$ cat config.mk
export PLATFORM = ihp-sg13g2
export DESIGN_NAME = line_tool
export DESIGN_NICKNAME = d
export VERILOG_FILES = /design/src/rtl/line_tool.sv
export SDC_FILE = /design/constraint.sdc
export NUM_CORES = 1
export LEC_CHECK = 0
export BUFFER_PORTS_ARGS = -buffer_cell sg13g2_buf_2
export CORE_ASPECT_RATIO = 0.7
export CORE_MARGIN = 17
export CORE_UTILIZATION = 50
export DETAILED_ROUTE_END_ITERATION = 8
export GPL_TIMING_DRIVEN = 0
export MAX_ROUTING_LAYER = Metal4
export PLACE_DENSITY_LB_ADDON = 0.05
export SLEW_MARGIN = 0
export SYNTH_ARGS = -nofsm -noshare
export SYNTH_HDL_FRONTEND = slang
export SYNTH_SLANG_ARGS = --single-unit
$ cat constraint.sdc
create_clock -name clk -period 2.54 [get_ports clk]
set_input_delay 0.127 -clock clk [delete_from_list [all_inputs] [get_ports clk]]
set_output_delay 0.127 -clock clk [all_outputs]
set_load 0.05 [all_outputs]
$ cat src/rtl/line_tool.sv
// Bresenham straight-line tool: a button press anchors the start point, the release
// fixes the end point, then one pixel of the line is streamed per clock.
module line_tool #(
  parameter  int WIDTH       = 640,
  parameter  int HEIGHT      = 480,
  parameter  int COLOR_WIDTH = 4,
  localparam int XW          = $clog2(WIDTH),
  localparam int YW          = $clog2(HEIGHT),
  localparam int AW          = ((XW > YW) ? XW : YW) + 2
) (
  input  logic                   clk,
  input  logic                   reset,
  input  logic                   enable,
  input  logic [XW-1:0]          cursor_x,
  input  logic [YW-1:0]          cursor_y,
  input  logic [COLOR_WIDTH-1:0] input_color,
  output logic [XW-1:0]          pixel_x,
  output logic [YW-1:0]          pixel_y,
  output logic [COLOR_WIDTH-1:0] pixel_color,
  output logic                   pixel_valid,
  output logic                   busy
);

  typedef enum logic [1:0] {IDLE, ANCHORED, DRAW} state_t;

  state_t                  state, state_nxt;
  logic                    enable_prev;
  logic                    rise, fall;

  logic [XW-1:0]           x0, x1, x;
  logic [YW-1:0]           y0, y1, y;
  logic [COLOR_WIDTH-1:0]  col;
  logic                    x_neg, y_neg;
  logic signed [AW-1:0]    dx, dy, err;

  logic signed [AW-1:0]    diff_x, diff_y, dx_init, dy_init;
  logic signed [AW-1:0]    e2, err_nxt;
  logic                    step_x, step_y, at_end;

  assign rise = enable & ~enable_prev;
  assign fall = ~enable & enable_prev;

  // Line setup from the anchored start point and the cursor at release
  always_comb begin
    diff_x  = signed'(AW'(cursor_x)) - signed'(AW'(x0));
    diff_y  = signed'(AW'(cursor_y)) - signed'(AW'(y0));
    dx_init = (diff_x < 0) ? -diff_x : diff_x;
    dy_init = (diff_y < 0) ? diff_y : -diff_y;
  end

  // Step decisions both use the pre-update error term
  always_comb begin
    e2      = err <<< 1;
    at_end  = (x == x1) && (y == y1);
    step_x  = (e2 >= dy);
    step_y  = (e2 <= dx);
    err_nxt = err + (step_x ? dy : '0) + (step_y ? dx : '0);
  end

  always_ff @(posedge clk or posedge reset) begin
    if (reset) begin
      state       <= IDLE;
      enable_prev <= 1'b0;
    end else begin
      state       <= state_nxt;
      enable_prev <= enable;
    end
  end

  always_comb begin
    state_nxt = state;
    case (state)
      IDLE:     if (rise)   state_nxt = ANCHORED;
      ANCHORED: if (fall)   state_nxt = DRAW;
      DRAW:     if (at_end) state_nxt = IDLE;
      default:              state_nxt = IDLE;
    endcase
  end

  always_comb begin
    busy = (state == DRAW) | pixel_valid;
  end

  always_ff @(posedge clk) begin
    if (state == IDLE && rise) begin
      x0 <= cursor_x;
      y0 <= cursor_y;
    end
    if (state == ANCHORED && fall) begin
      x1    <= cursor_x;
      y1    <= cursor_y;
      col   <= input_color;
      x     <= x0;
      y     <= y0;
      dx    <= dx_init;
      dy    <= dy_init;
      err   <= dx_init + dy_init;
      x_neg <= !(x0 < cursor_x);
      y_neg <= !(y0 < cursor_y);
    end else if (state == DRAW && !at_end) begin
      err <= err_nxt;
      if (step_x) x <= x_neg ? x - XW'(1) : x + XW'(1);
      if (step_y) y <= y_neg ? y - YW'(1) : y + YW'(1);
    end
  end

  // Output register: outputs hold their last value between lines
  always_ff @(posedge clk or posedge reset) begin
    if (reset) begin
      pixel_valid <= 1'b0;
      pixel_x     <= '0;
      pixel_y     <= '0;
      pixel_color <= '0;
    end else begin
      pixel_valid <= (state == DRAW);
      if (state == DRAW) begin
        pixel_x     <= x;
        pixel_y     <= y;
        pixel_color <= col;
      end
    end
  end

endmodule

After elaboration in Yosys (flattened, before gate mapping)
Index checks and enable logic that the tools add are counted.

storage, ports and cells
  register bits after elaboration = 126
  input bits = 26
  output and inout bits = 25
  word-level logic and storage cells = 79

cells by class
  $add $sub $neg = 11
  $lt $le $gt $ge = 6
  eq/ne operators = 7
  mux-type cells = 18
  bitwise logic cells = 5
  reduce and logical (&&, ||, !) cells = 14

operators by type and width
  kind                                                                   number
  12-bit 2-to-1 mux                                                      6
  10-bit 2-to-1 mux                                                      4
  12-bit adder                                                           3
  9-bit 2-to-1 mux                                                       4
  12-bit >= comparator                                                   1
  12-bit less-or-equal comparator                                        1
  10-bit negation with 12-bit output                                     1
  11-bit negation with 12-bit output                                     1
  11-bit by 1-bit < comparator with 1-bit output, second input constant  1
  10-bit by 10-bit subtractor with 11-bit output                         1
  10-bit by 1-bit adder with 10-bit output, second input constant        1
  10-bit == test                                                         1
  10-bit by 1-bit < comparator with 1-bit output, second input constant  1
  10-bit < comparator                                                    1
  10-bit by 1-bit subtractor with 10-bit output, second input constant   1
  9-bit by 9-bit subtractor with 10-bit output                           1
  9-bit by 1-bit adder with 9-bit output, second input constant          1
  9-bit == test                                                          1
  9-bit < comparator                                                     1
  9-bit by 1-bit subtractor with 9-bit output, second input constant     1
  2-bit 2-to-1 mux                                                       3
  2-bit != test, second input constant                                   3
  2-bit one-hot mux with 3 select lines                                  1
  2-bit nonzero test                                                     3
  10 further kinds                                                       18

Longest topological paths before layout
Gate-level depths: netlist of run 1.

  depth after elaboration = 6
  mapped depth = 21
  depth with buffers taken out = 16

Worst setup path before layout of run 1
No wires, ideal clock.

  kind = reg-to-reg
  from = reg dx[7]
  to = reg err[10]
  setup time = 0.124 ns
  data arrival time = 2.655 ns
  data required time = 2.416 ns
  slack = -0.239 ns
  cell stages (with the launch flop) = 21
  path buffers = 4
  clock period less this slack = 2.779 ns
  cells stage by stage = dfrbpq_1 > buf_8 > nor2b_2 > or4_1 > or3_1 > a21o_1 > buf_8 > a221oi_1 > mux2_1 > a22oi_1 > buf_2 > a221oi_1 > nand3b_1 > a221oi_1 > buf_4 > a21oi_2 > nor4_2 > nor2_2 > o21ai_1 > mux2_1 > or4_1

between the ends
  cells in the longest elaborated chain, start to end = 5

ends and longest elaborated chain
  element                          line  text
  start: declaration               34    logic signed [AW-1:0] dx, dy, err;
  start signal: assignment         95    dx <= dx_init;
  12-bit less-or-equal comparator  56    step_y = (e2 <= dx);
  12-bit 2-to-1 mux *              57    err_nxt = err + (step_x ? dy : '0) + (step_y ? dx : '0);
  12-bit adder *                   57
  12-bit 2-to-1 mux *              100   end else if (state == DRAW && !at_end) begin
  12-bit 2-to-1 mux *              89    if (state == ANCHORED && fall) begin
  end signal: assignment           97    err <= dx_init + dy_init;
  end signal: assignment           101   err <= err_nxt;
  end: declaration                 34

Mark *: on every way between the ends. The rest lies on a longest branch, timed or not. The select of a mux whose other input is x is not followed.
A chain may end at the register's enable or synchronous reset.

Worst setup path after layout of run 1
  from = reg err[4]
  to = reg err[8]

between the ends
  cells in the longest elaborated chain, start to end = 6
  elaborated cells on any way between the ends = 8
  classes of those cells = 2 x add/sub; 2 x order compare; 4 x mux

ends and longest elaborated chain
  element               line  text
  12-bit >= comparator  55    step_x = (e2 >= dy);
  12-bit 2-to-1 mux     57
  12-bit adder          57
  12-bit adder *        57
  12-bit 2-to-1 mux *   100
  12-bit 2-to-1 mux *   89

Marks and branches as above.

==> flow_metrics.tcl, run 1 <==
set metrics [dict create \
    synth_cell_types 39 \
    ys_seq_area_share_pct 35.7 \
    syn-cell-area_um2 16600 \
    cts-buffers-inserted 49 \
    gp_congestion 0.578 \
    worst_pin_slew_ns 0.556 \
    crit_type "reg -> reg" \
    die-area_um2 46900 \
    finClkSkew_ns 0.00791 \
    dr.pass1.iters 5 \
    cp_data_arrival_time_ns 3.42 \
    core_area_um2 32000 \
    drv_fanout 1 \
    hp-class "in -> reg" \
    ant_nets 0 \
    start_kind "flip-flop" \
    synth_largest_area_cell "dfrbpq_1" \
    wl_per_cell_um 27.1 \
    drive_above_1_share_pct 14.4 \
    yosys-top-cells-area "dfrbpq_1 36%, mux2_1 7.4%, xnor2_1 7.2%" \
    slew_violations 0 \
    layout.nets 1536 \
    grt_pass1_wl_um 61400 \
    cts_tree "built" \
    tap_cells 0 \
    reg2reg_slack_ns -0.63 \
    finalCritPeriodShare_pct 125 \
    h-tree-depth 5 \
    max_freq_mhz 315 \
    clk_latency_ns 0.37 \
    antenna_cells 0 \
    synth-main-ff-cell "dfrbpq_1" \
    reg2regPathDepth 23 \
    cts_max_path_buffers 3 \
    setup_viol 8 \
    area_growth_pct 26.7 \
    synthTopCellsByCount "122 x o21ai_1, 121 x dfrbpq_1, 119 x nand2_1, 100 x nor2_1, 82 x xnor2_1" \
    critical_path.cell_chain "nand2b_1 -> a221oi_1 -> nor4_2 -> buf_1 -> a21o_1 -> buf_8 -> a221oi_1 -> buf_2 -> mux2_1 -> a22oi_1 -> buf_2 -> a221oi_1 -> nand3b_1 -> a221oi_1 -> buf_4 -> a21oi_2 -> nor4_2 -> nor2_2 -> buf_2 -> buf_2 -> xor2_1 -> mux2_1 -> mux2_1" \
    path_clk_slew_ns 0.03 \
    fin_ws_ns -0.633 \
    slew_headroom_pct 77.8 \
    io_buffer_count 42 \
    wirelength_um 41000 \
    violations "fanout limit, setup timing" \
    synth_top_area_share_pct 35.7 \
    r2r-end "err[8]$_DFFE_PP_" \
    grt_antenna_before_repair 0 \
    status "complete, but fails checks" \
    start_util_pct 51.9 \
    grt_max_degree 17 \
    setup_tns_ns -3.53 \
    synth_most_common_cell "o21ai_1" \
    grtUsageTotal_pct 15.8 \
    synth_cells 1171 \
    die_y_um 186 \
    critPathCapture "err[8]$_DFFE_PP_" \
    crit_cells 23 \
    num_rows 39 \
    end_kind "flip-flop" \
    cap_violations 0 \
    via_per_inst 5.93 \
    whs_ns 0.0144 \
    rsz0062_at_grt "yes" \
    synth_warnings 1 \
    num_io_pins 51 \
    first_iter_violations 504 \
    hold_viol_final 0 \
    drc 0 \
    slowest_delay_ns 0.25 \
    critical-path-top-delay-family "compound AO/OA/AOI/OAI gates" \
    cpMaxStageDelayCell "dfrbpq_1" \
    cts_root_buf "buf_8" \
    hp-start "cursor_x[8]" \
    worstPathRequired_ns 2.79 \
    dieWidth_um 252 \
    crit_start "err[4]$_DFFE_PP_" \
    synth_seq_cells 121 \
    via_count 8990 \
    overflow 0 \
    critical_path_peak_fanout 5 \
    hpwl_um 30400 \
    syn_avg_cell_area_um2 14.2 \
    r2r-start "err[4]$_DFFE_PP_" \
    grt_pass1_vias 9232 \
    cts.sinks 121 \
    finalCriticalPeriod_ns 3.17 \
    worst-path-buf-inv 7 \
]
==> state kept, by name, indices dropped and copies added, names as in the netlist <==
signal and cells:
col 4, dx 10, dy 10, enable_prev 1, err 11, pixel_color 4
pixel_valid 1, pixel_x 10, pixel_y 9, state 2, x 10, x0 10
x1 10, x_neg 1, y 9, y0 9, y1 9, y_neg 1
==> worst min-delay path by stage <==
stage | slack [ns] | cells past startpoint | endpoint
final | 0.01 | 3 | x0[8]$_DFFE_PP_
after global routing | 0.007 | 3 | x0[8]$_DFFE_PP_
after CTS | 0.005 | 3 | x1[2]$_DFFE_PP_
after detailed placement | 0.24 | 1 | enable_prev$_DFF_PP0_
after global placement | 0.23 | 1 | enable_prev$_DFF_PP0_
after floorplan | 0.16 | 0 | enable_prev$_DFF_PP0_
==> layout make-up <==
class,count,area [µm²]
plain buffers,81,684
clock buffers,49,1500
tie cells,94,682
clock inverters,7,38.1
repair buffers,210,2170
fillers,1655,11000
multi-input cells,887,9610
flip-flops and latches,121,5950
inverters,66,372
==> metrics by stage <==
step / instance area, µm² / cells / util [%] / worst slack, ns
floorplan: 17300 / 1264 / - / -0.213
global placement: 17600 / 1306 / 55.2 / -0.687
detailed placement: 18000 / 1351 / 56.2 / -0.960
CTS: 20500 / 1487 / 64.2 / -0.539
global route: 21000 / 1515 / 65.7 / -0.765
finish: 21000 / 1515 / 65.7 / -0.633
==> layer usage <==
layer	routed length [µm]	track usage, %
Metal3	21100	21.7
Metal5	0	-
Metal2	18800	23.9
Metal4	1020	0.131
==> worst register-to-register path: cells and delay by family (launching register included) <==
family                    cells  stage delay, ns
AOI/OAI and AO/OA             7            0.93
xor gates and xnor gates      1            0.10
buffers and inverters         7            0.76
DFF                           1            0.25
muxes                         3            0.41
and+or+nand+nor               5            0.62
==> layout by cell type, fill, tap and decap left out, drive strengths merged <==
cell / synthesis / layout
a22oi: 15 / 15
o21ai: 122 / 122
dfrbpq: 121 / 121
nand2b: 32 / 32
a21oi: 78 / 78
and3: 10 / 10
nor2: 102 / 102
nor4: 18 / 18
or3: 3 / 3
nand3: 24 / 24
nand4: 10 / 10
xor2: 24 / 24
or2: 11 / 11
nor2b: 46 / 46
xnor2: 82 / 82
inv: 66 / 73
tiehi: 1 / 94
mux2: 69 / 69
or4: 7 / 7
nand2: 119 / 119
nand3b: 5 / 5
dlygate4sd3: 0 / 23
buf: 96 / 317
nor3: 29 / 29
a21o: 26 / 26
a221oi: 34 / 34
and2: 17 / 17
and4: 4 / 4
==> kinds of logic (layout without fill, tap and decap cells) <==
group / Yosys count / count (layout) / synth area share [%]
compound gates: 275 / 275 / 17.0
xor+xnor: 106 / 106 / 9.28
buf+inv: 162 / 413 / 7.41
flops: 121 / 121 / 35.7
mux: 69 / 69 / 7.56
other cells: 1 / 94 / 0.0438
simple gates: 437 / 437 / 23.0
==> timing repair <==
action / CTS / global route
pin swaps: 32 / 45
hold buffers: 23 / 0
setup buffers: 62 / 38
endpoints found under the setup margin: 30 / 27
endpoints found under the hold margin: 31 / 0
resized for setup: 56 / 57
Power of run 1 is not shown: default switching activity piles up to over one toggle a cycle in this logic, so the estimate is an artifact.
==> inputs of run 2 (changes only) <==
CORE_UTILIZATION = 40   (was 50)
SETUP_SLACK_MARGIN = 0.5   (was default)
==> flow_metrics.tcl, run 2 (synthesis results as in run 1) <==
set metrics [dict create \
    cp_data_arrival_time_ns 3.35 \
    largest_register_ffs 11 \
    top_register "err" \
    io_buffer_count 42 \
    post_dp_cell_area_um2 18000 \
    cap_violations 0 \
    status "complete, but fails checks" \
    metal3_length_um 22900 \
    nFillCells 2290 \
    area_growth_pct 34.0 \
    rsz0062_at_grt "yes" \
    core_area_um2 40400 \
    fin_area_um2 22200 \
    grt_pass1_vias 9471 \
    start_util_pct 41.1 \
    via_count 9071 \
    clk_latency_ns 0.37 \
    hold_viol_final 0 \
    die_y_um 204 \
    violations "fanout limit, setup timing" \
    ant_nets 0 \
    cts-buffers-inserted 49 \
    first_iter_violations 501 \
    dr_wl_metal4_um 661 \
    layout_common_cells "169 x buf_1, 122 x o21ai_1, 112 x dfrbpq_1" \
    setup_viol 8 \
    dr.pass1.iters 5 \
    wl_metal2_um 19400 \
    antenna_cells 0 \
    h-tree-depth 5 \
    crit_path_frequent_cell "buf_1" \
    start_kind "flip-flop" \
    slowest_delay_ns 0.26 \
    worstPathRequired_ns 2.79 \
    fin_ws_ns -0.560 \
    cts_max_path_buffers 3 \
    overflow 0 \
    crit_type "reg -> reg" \
    grt_pass1_wl_um 64300 \
    finalCriticalPeriod_ns 3.10 \
    slew_headroom_pct 82.1 \
    die-area_um2 56700 \
    drc 0 \
    critical_path_peak_fanout 3 \
    finalCritPeriodShare_pct 122 \
    cts_root_buf "buf_8" \
    grt_max_degree 17 \
    grt_antenna_before_repair 0 \
    num_rows 44 \
    max_freq_mhz 323 \
    drv_fanout 1 \
    highest_layer "Metal4" \
    hpwl_um 31800 \
    path_clk_slew_ns 0.03 \
    hp-class "in -> reg" \
    layout_commonest_cell "buf_1" \
    tap_cells 0 \
    dieWidth_um 277 \
    cts.sinks 121 \
    cts_tree "built" \
    end_kind "flip-flop" \
    worst_pin_slew_ns 0.449 \
    grtUsageTotal_pct 13.7 \
    cpMaxStageDelayCell "a221oi_1" \
    layout.nets 1579 \
    finClkSkew_ns 0.00641 \
    wl_per_cell_um 27.5 \
    wirelength_um 42900 \
    slew_violations 0 \
    drive_above_1_share_pct 19.2 \
    gp_congestion 0.591 \
    num_io_pins 51 \
    via_per_inst 5.82 \
]
## run 2: per-layer routing
| layer | up-vias | track usage (%) |
|---|---|---|
| Metal4 | 0 | 0.107 |
| Metal1 | 4766 | - |
| Metal3 | 146 | 19.3 |
| Metal2 | 4159 | 20.0 |
| Metal5 | - | - |
## run 2: stage by stage
| step | std cells | hold slack [ns] | setup TNS (ns) | setup WS (ns) | utilization, % |
|---|---|---|---|---|---|
| floorplan | 1264 | 0.159 | -0.426 | -0.213 | - |
| global placement | 1306 | 0.234 | -4.95 | -0.726 | 43.8 |
| detailed placement | 1350 | 0.235 | -13.97 | -0.872 | 44.5 |
| CTS | 1514 | 0.00336 | -2.18 | -0.511 | 52.5 |
| global route | 1559 | 0.00933 | -4.00 | -0.707 | 55.0 |
| finish | 1559 | 0.0100 | -2.68 | -0.560 | 55.0 |
## run 2: final timing paths
check                                startpoint                endpoint  slack (ns)  cells past startpoint
hold reg to reg            state[1]$_DFFE_PP0P_    state[0]$_DFFE_PP0P_        0.28                      1
hold / removal                      cursor_y[2]         y0[2]$_DFFE_PP_        0.01                      2
min in group asynchronous                 reset    state[1]$_DFFE_PP0P_        0.21                      3
setup / recovery                dy[2]$_DFFE_PP_       err[10]$_DFFE_PP_       -0.56                     31
max in group asynchronous                 reset  pixel_y[7]$_DFFE_PP0P_        1.74                      5
setup reg to reg                dy[2]$_DFFE_PP_       err[10]$_DFFE_PP_       -0.56                     31
## run 2: layout make-up
| cell class | instances | area [µm²] | area share (%) |
|---|---|---|---|
| plain buffers | 96 | 1210 | 5.45 |
| clock buffers | 50 | 1510 | 6.80 |
| clock inverters | 7 | 38.1 | 0.171 |
| inverters | 66 | 377 | 1.70 |
| multi-input cells | 887 | 9790 | 44.0 |
| flip-flops and latches | 121 | 5940 | 26.7 |
| tie cells | 94 | 682 | 3.07 |
| repair buffers | 238 | 2680 | 12.0 |
## run 2: what timing repair did
| item | CTS | global route |
|---|---|---|
| pin swaps | 56 | 67 |
| hold endpoints to repair | 33 | 0 |
| setup endpoints to repair | 47 | 48 |
| hold buffers | 21 | 0 |
| setup buffers | 86 | 45 |
| resized for setup | 116 | 102 |
## run 2: worst max-delay path, delay by kind of cell (launching register included)
family | cells | cell delay [ns]
AO/OA/AOI/OAI | 7 | 0.95
buffers and inverters | 19 | 1.41
flip-flops | 1 | 0.18
multiplexers | 1 | 0.12
AND/OR/NAND/NOR | 4 | 0.32
Power of run 2 is left out for the same reason.
==> inputs of run 3 (changes only) <==
SKIP_LAST_GASP = 1   (was default)
==> flow_metrics.tcl, run 3 (synthesis results as in run 1) <==
set metrics [dict create \
    cts_max_path_buffers 3 \
    finalCriticalPeriod_ns 3.06 \
    slew_violations 0 \
    wl_per_cell_um 27.3 \
    wl_metal2_um 19100 \
    metal4_usage_pct 0.107 \
    grtUsagemetal2_pct 19.9 \
    cts.sinks 121 \
    via_count 9025 \
    nFillCells 2315 \
    violations "fanout limit, setup timing" \
    antenna_cells 0 \
    top_register "err" \
    drive_above_1_share_pct 18.0 \
    whs_ns 0.0111 \
    end_kind "flip-flop" \
    overflow 0 \
    setup_viol 8 \
    gp_congestion 0.591 \
    grt_antenna_before_repair 0 \
    via_per_inst 5.79 \
    dieWidth_um 277 \
    worstPathRequired_ns 2.79 \
    grt_max_degree 17 \
    hpwl_um 31800 \
    drv_fanout 1 \
    drc 0 \
    first_iter_violations 476 \
    wirelength_um 42600 \
    worstHoldPathCells 2 \
    layout.nets 1579 \
    grt_pass1_wl_um 64200 \
    grt-busiest-layer "Metal2" \
    layout_common_cells "172 x buf_1, 122 x o21ai_1, 112 x dfrbpq_1" \
    worst_pin_slew_ns 0.465 \
    area_growth_pct 32.8 \
    num_rows 44 \
    dr_wl_metal4_um 763 \
    crit_path_frequent_cell "buf_1" \
    reg2regPathDepth 31 \
    reg2reg_slack_ns -0.52 \
    start_util_pct 41.1 \
    cts-buffers-inserted 49 \
    r2r-start "dy[2]$_DFFE_PP_" \
    slew_headroom_pct 81.5 \
    fin_ws_ns -0.521 \
    cts_root_buf "buf_8" \
    crit_type "reg -> reg" \
    ant_nets 0 \
    finalCritPeriodShare_pct 120 \
    core_area_um2 40400 \
    max_freq_mhz 327 \
    num_io_pins 51 \
    grt_use_metal3_pct 19.3 \
    grtUsageTotal_pct 13.6 \
    start_kind "flip-flop" \
    rsz0062_at_grt "yes" \
    die_y_um 204 \
    hold_viol_final 0 \
    largest_register_ffs 11 \
    hold_path_end "y0[2]$_DFFE_PP_" \
    metal3_length_um 22700 \
    hp-class "in -> reg" \
    critical_path_peak_fanout 3 \
    cts_tree "built" \
    path_clk_slew_ns 0.03 \
    slowest_delay_ns 0.24 \
    finClkSkew_ns 0.00597 \
    cp_data_arrival_time_ns 3.31 \
    layout_commonest_cell "buf_1" \
    clk_latency_ns 0.37 \
    die-area_um2 56700 \
    dr.pass1.iters 4 \
    cap_violations 0 \
    r2r-end "err[10]$_DFFE_PP_" \
    grt_pass1_vias 9474 \
    h-tree-depth 5 \
    hp-start "cursor_y[2]" \
    io_buffer_count 42 \
    cpMaxStageDelayCell "a221oi_1" \
    status "complete, but fails checks" \
    tap_cells 0 \
]
[run 3: cell types whose count changed in the layout (fill, tap and decap cells not counted), moves of 3 or more]
cell / before / now
buf_16: 30 / 26
nor2_2: 16 / 12
a21oi_2: 25 / 18
a21oi_1: 53 / 60
nor2_1: 86 / 90
buf_1: 169 / 172
[run 3: repair_timing]
| action | in CTS | in global routing |
|---|---|---|
| hold buffers | 21 | 0 |
| pin swaps | 56 | 59 |
| endpoints found under the hold margin | 33 | 0 |
| setup buffers | 86 | 45 |
| setup endpoints to repair | 47 | 48 |
| gates resized for setup | 102 | 89 |
[run 3: metrics by stage]
step                      setup WS (ns)  area (µm²)  setup TNS [ns]  cells  util, %
after global placement           -0.726       17700           -4.95   1306     43.8
after floorplan                  -0.213       17300          -0.426   1264        -
final                            -0.521       22000           -2.51   1559     54.5
after CTS                        -0.511       21100           -2.19   1514     52.2
after detailed placement         -0.872       18000          -13.97   1350     44.5
after global routing             -0.733       22000           -4.14   1559     54.5
[run 3: how the worst max path moves through the flow]
stage                startpoint           endpoint  cells past startpoint
2_1_floorplan   dx[6]$_DFFE_PP_  err[10]$_DFFE_PP_                     20
3_3_place_gp    dy[2]$_DFFE_PP_  err[10]$_DFFE_PP_                     20
3_5_place_dp   err[3]$_DFFE_PP_  err[10]$_DFFE_PP_                     22
4_1_cts        err[6]$_DFFE_PP_  err[10]$_DFFE_PP_                     21
5_1_grt         dy[0]$_DFFE_PP_   err[9]$_DFFE_PP_                     28
6_report        dy[2]$_DFFE_PP_  err[10]$_DFFE_PP_                     31
[run 3: area by class of cell]
cell class	instances	area, µm²	share of cell area (%)
Clock inverter	7	38.1	0.173
Sequential cell	121	5940	27.0
Timing Repair Buffer	238	2590	11.8
Clock buffer	50	1510	6.86
Inverter	66	374	1.70
Multi-Input combinational cell	887	9720	44.1
Tie cell	94	682	3.10
Buffer	96	1170	5.30
[run 3: metal layers]
| metal | share of wire, % | vias up |
|---|---|---|
| Metal5 | 0 | - |
| Metal4 | 1.8 | 0 |
| Metal3 | 53 | 151 |
| Metal2 | 45 | 4103 |
| Metal1 | - | 4771 |
[run 3: critical path, delay by kind of cell, from the launching register on]
kind | cells | cell delay (ns)
buffers and inverters | 19 | 1.42
AOI/OAI and AO/OA | 7 | 0.89
and+or+nand+nor | 4 | 0.32
DFF | 1 | 0.18
muxes | 1 | 0.12
Power of run 3 is left out for the same reason.
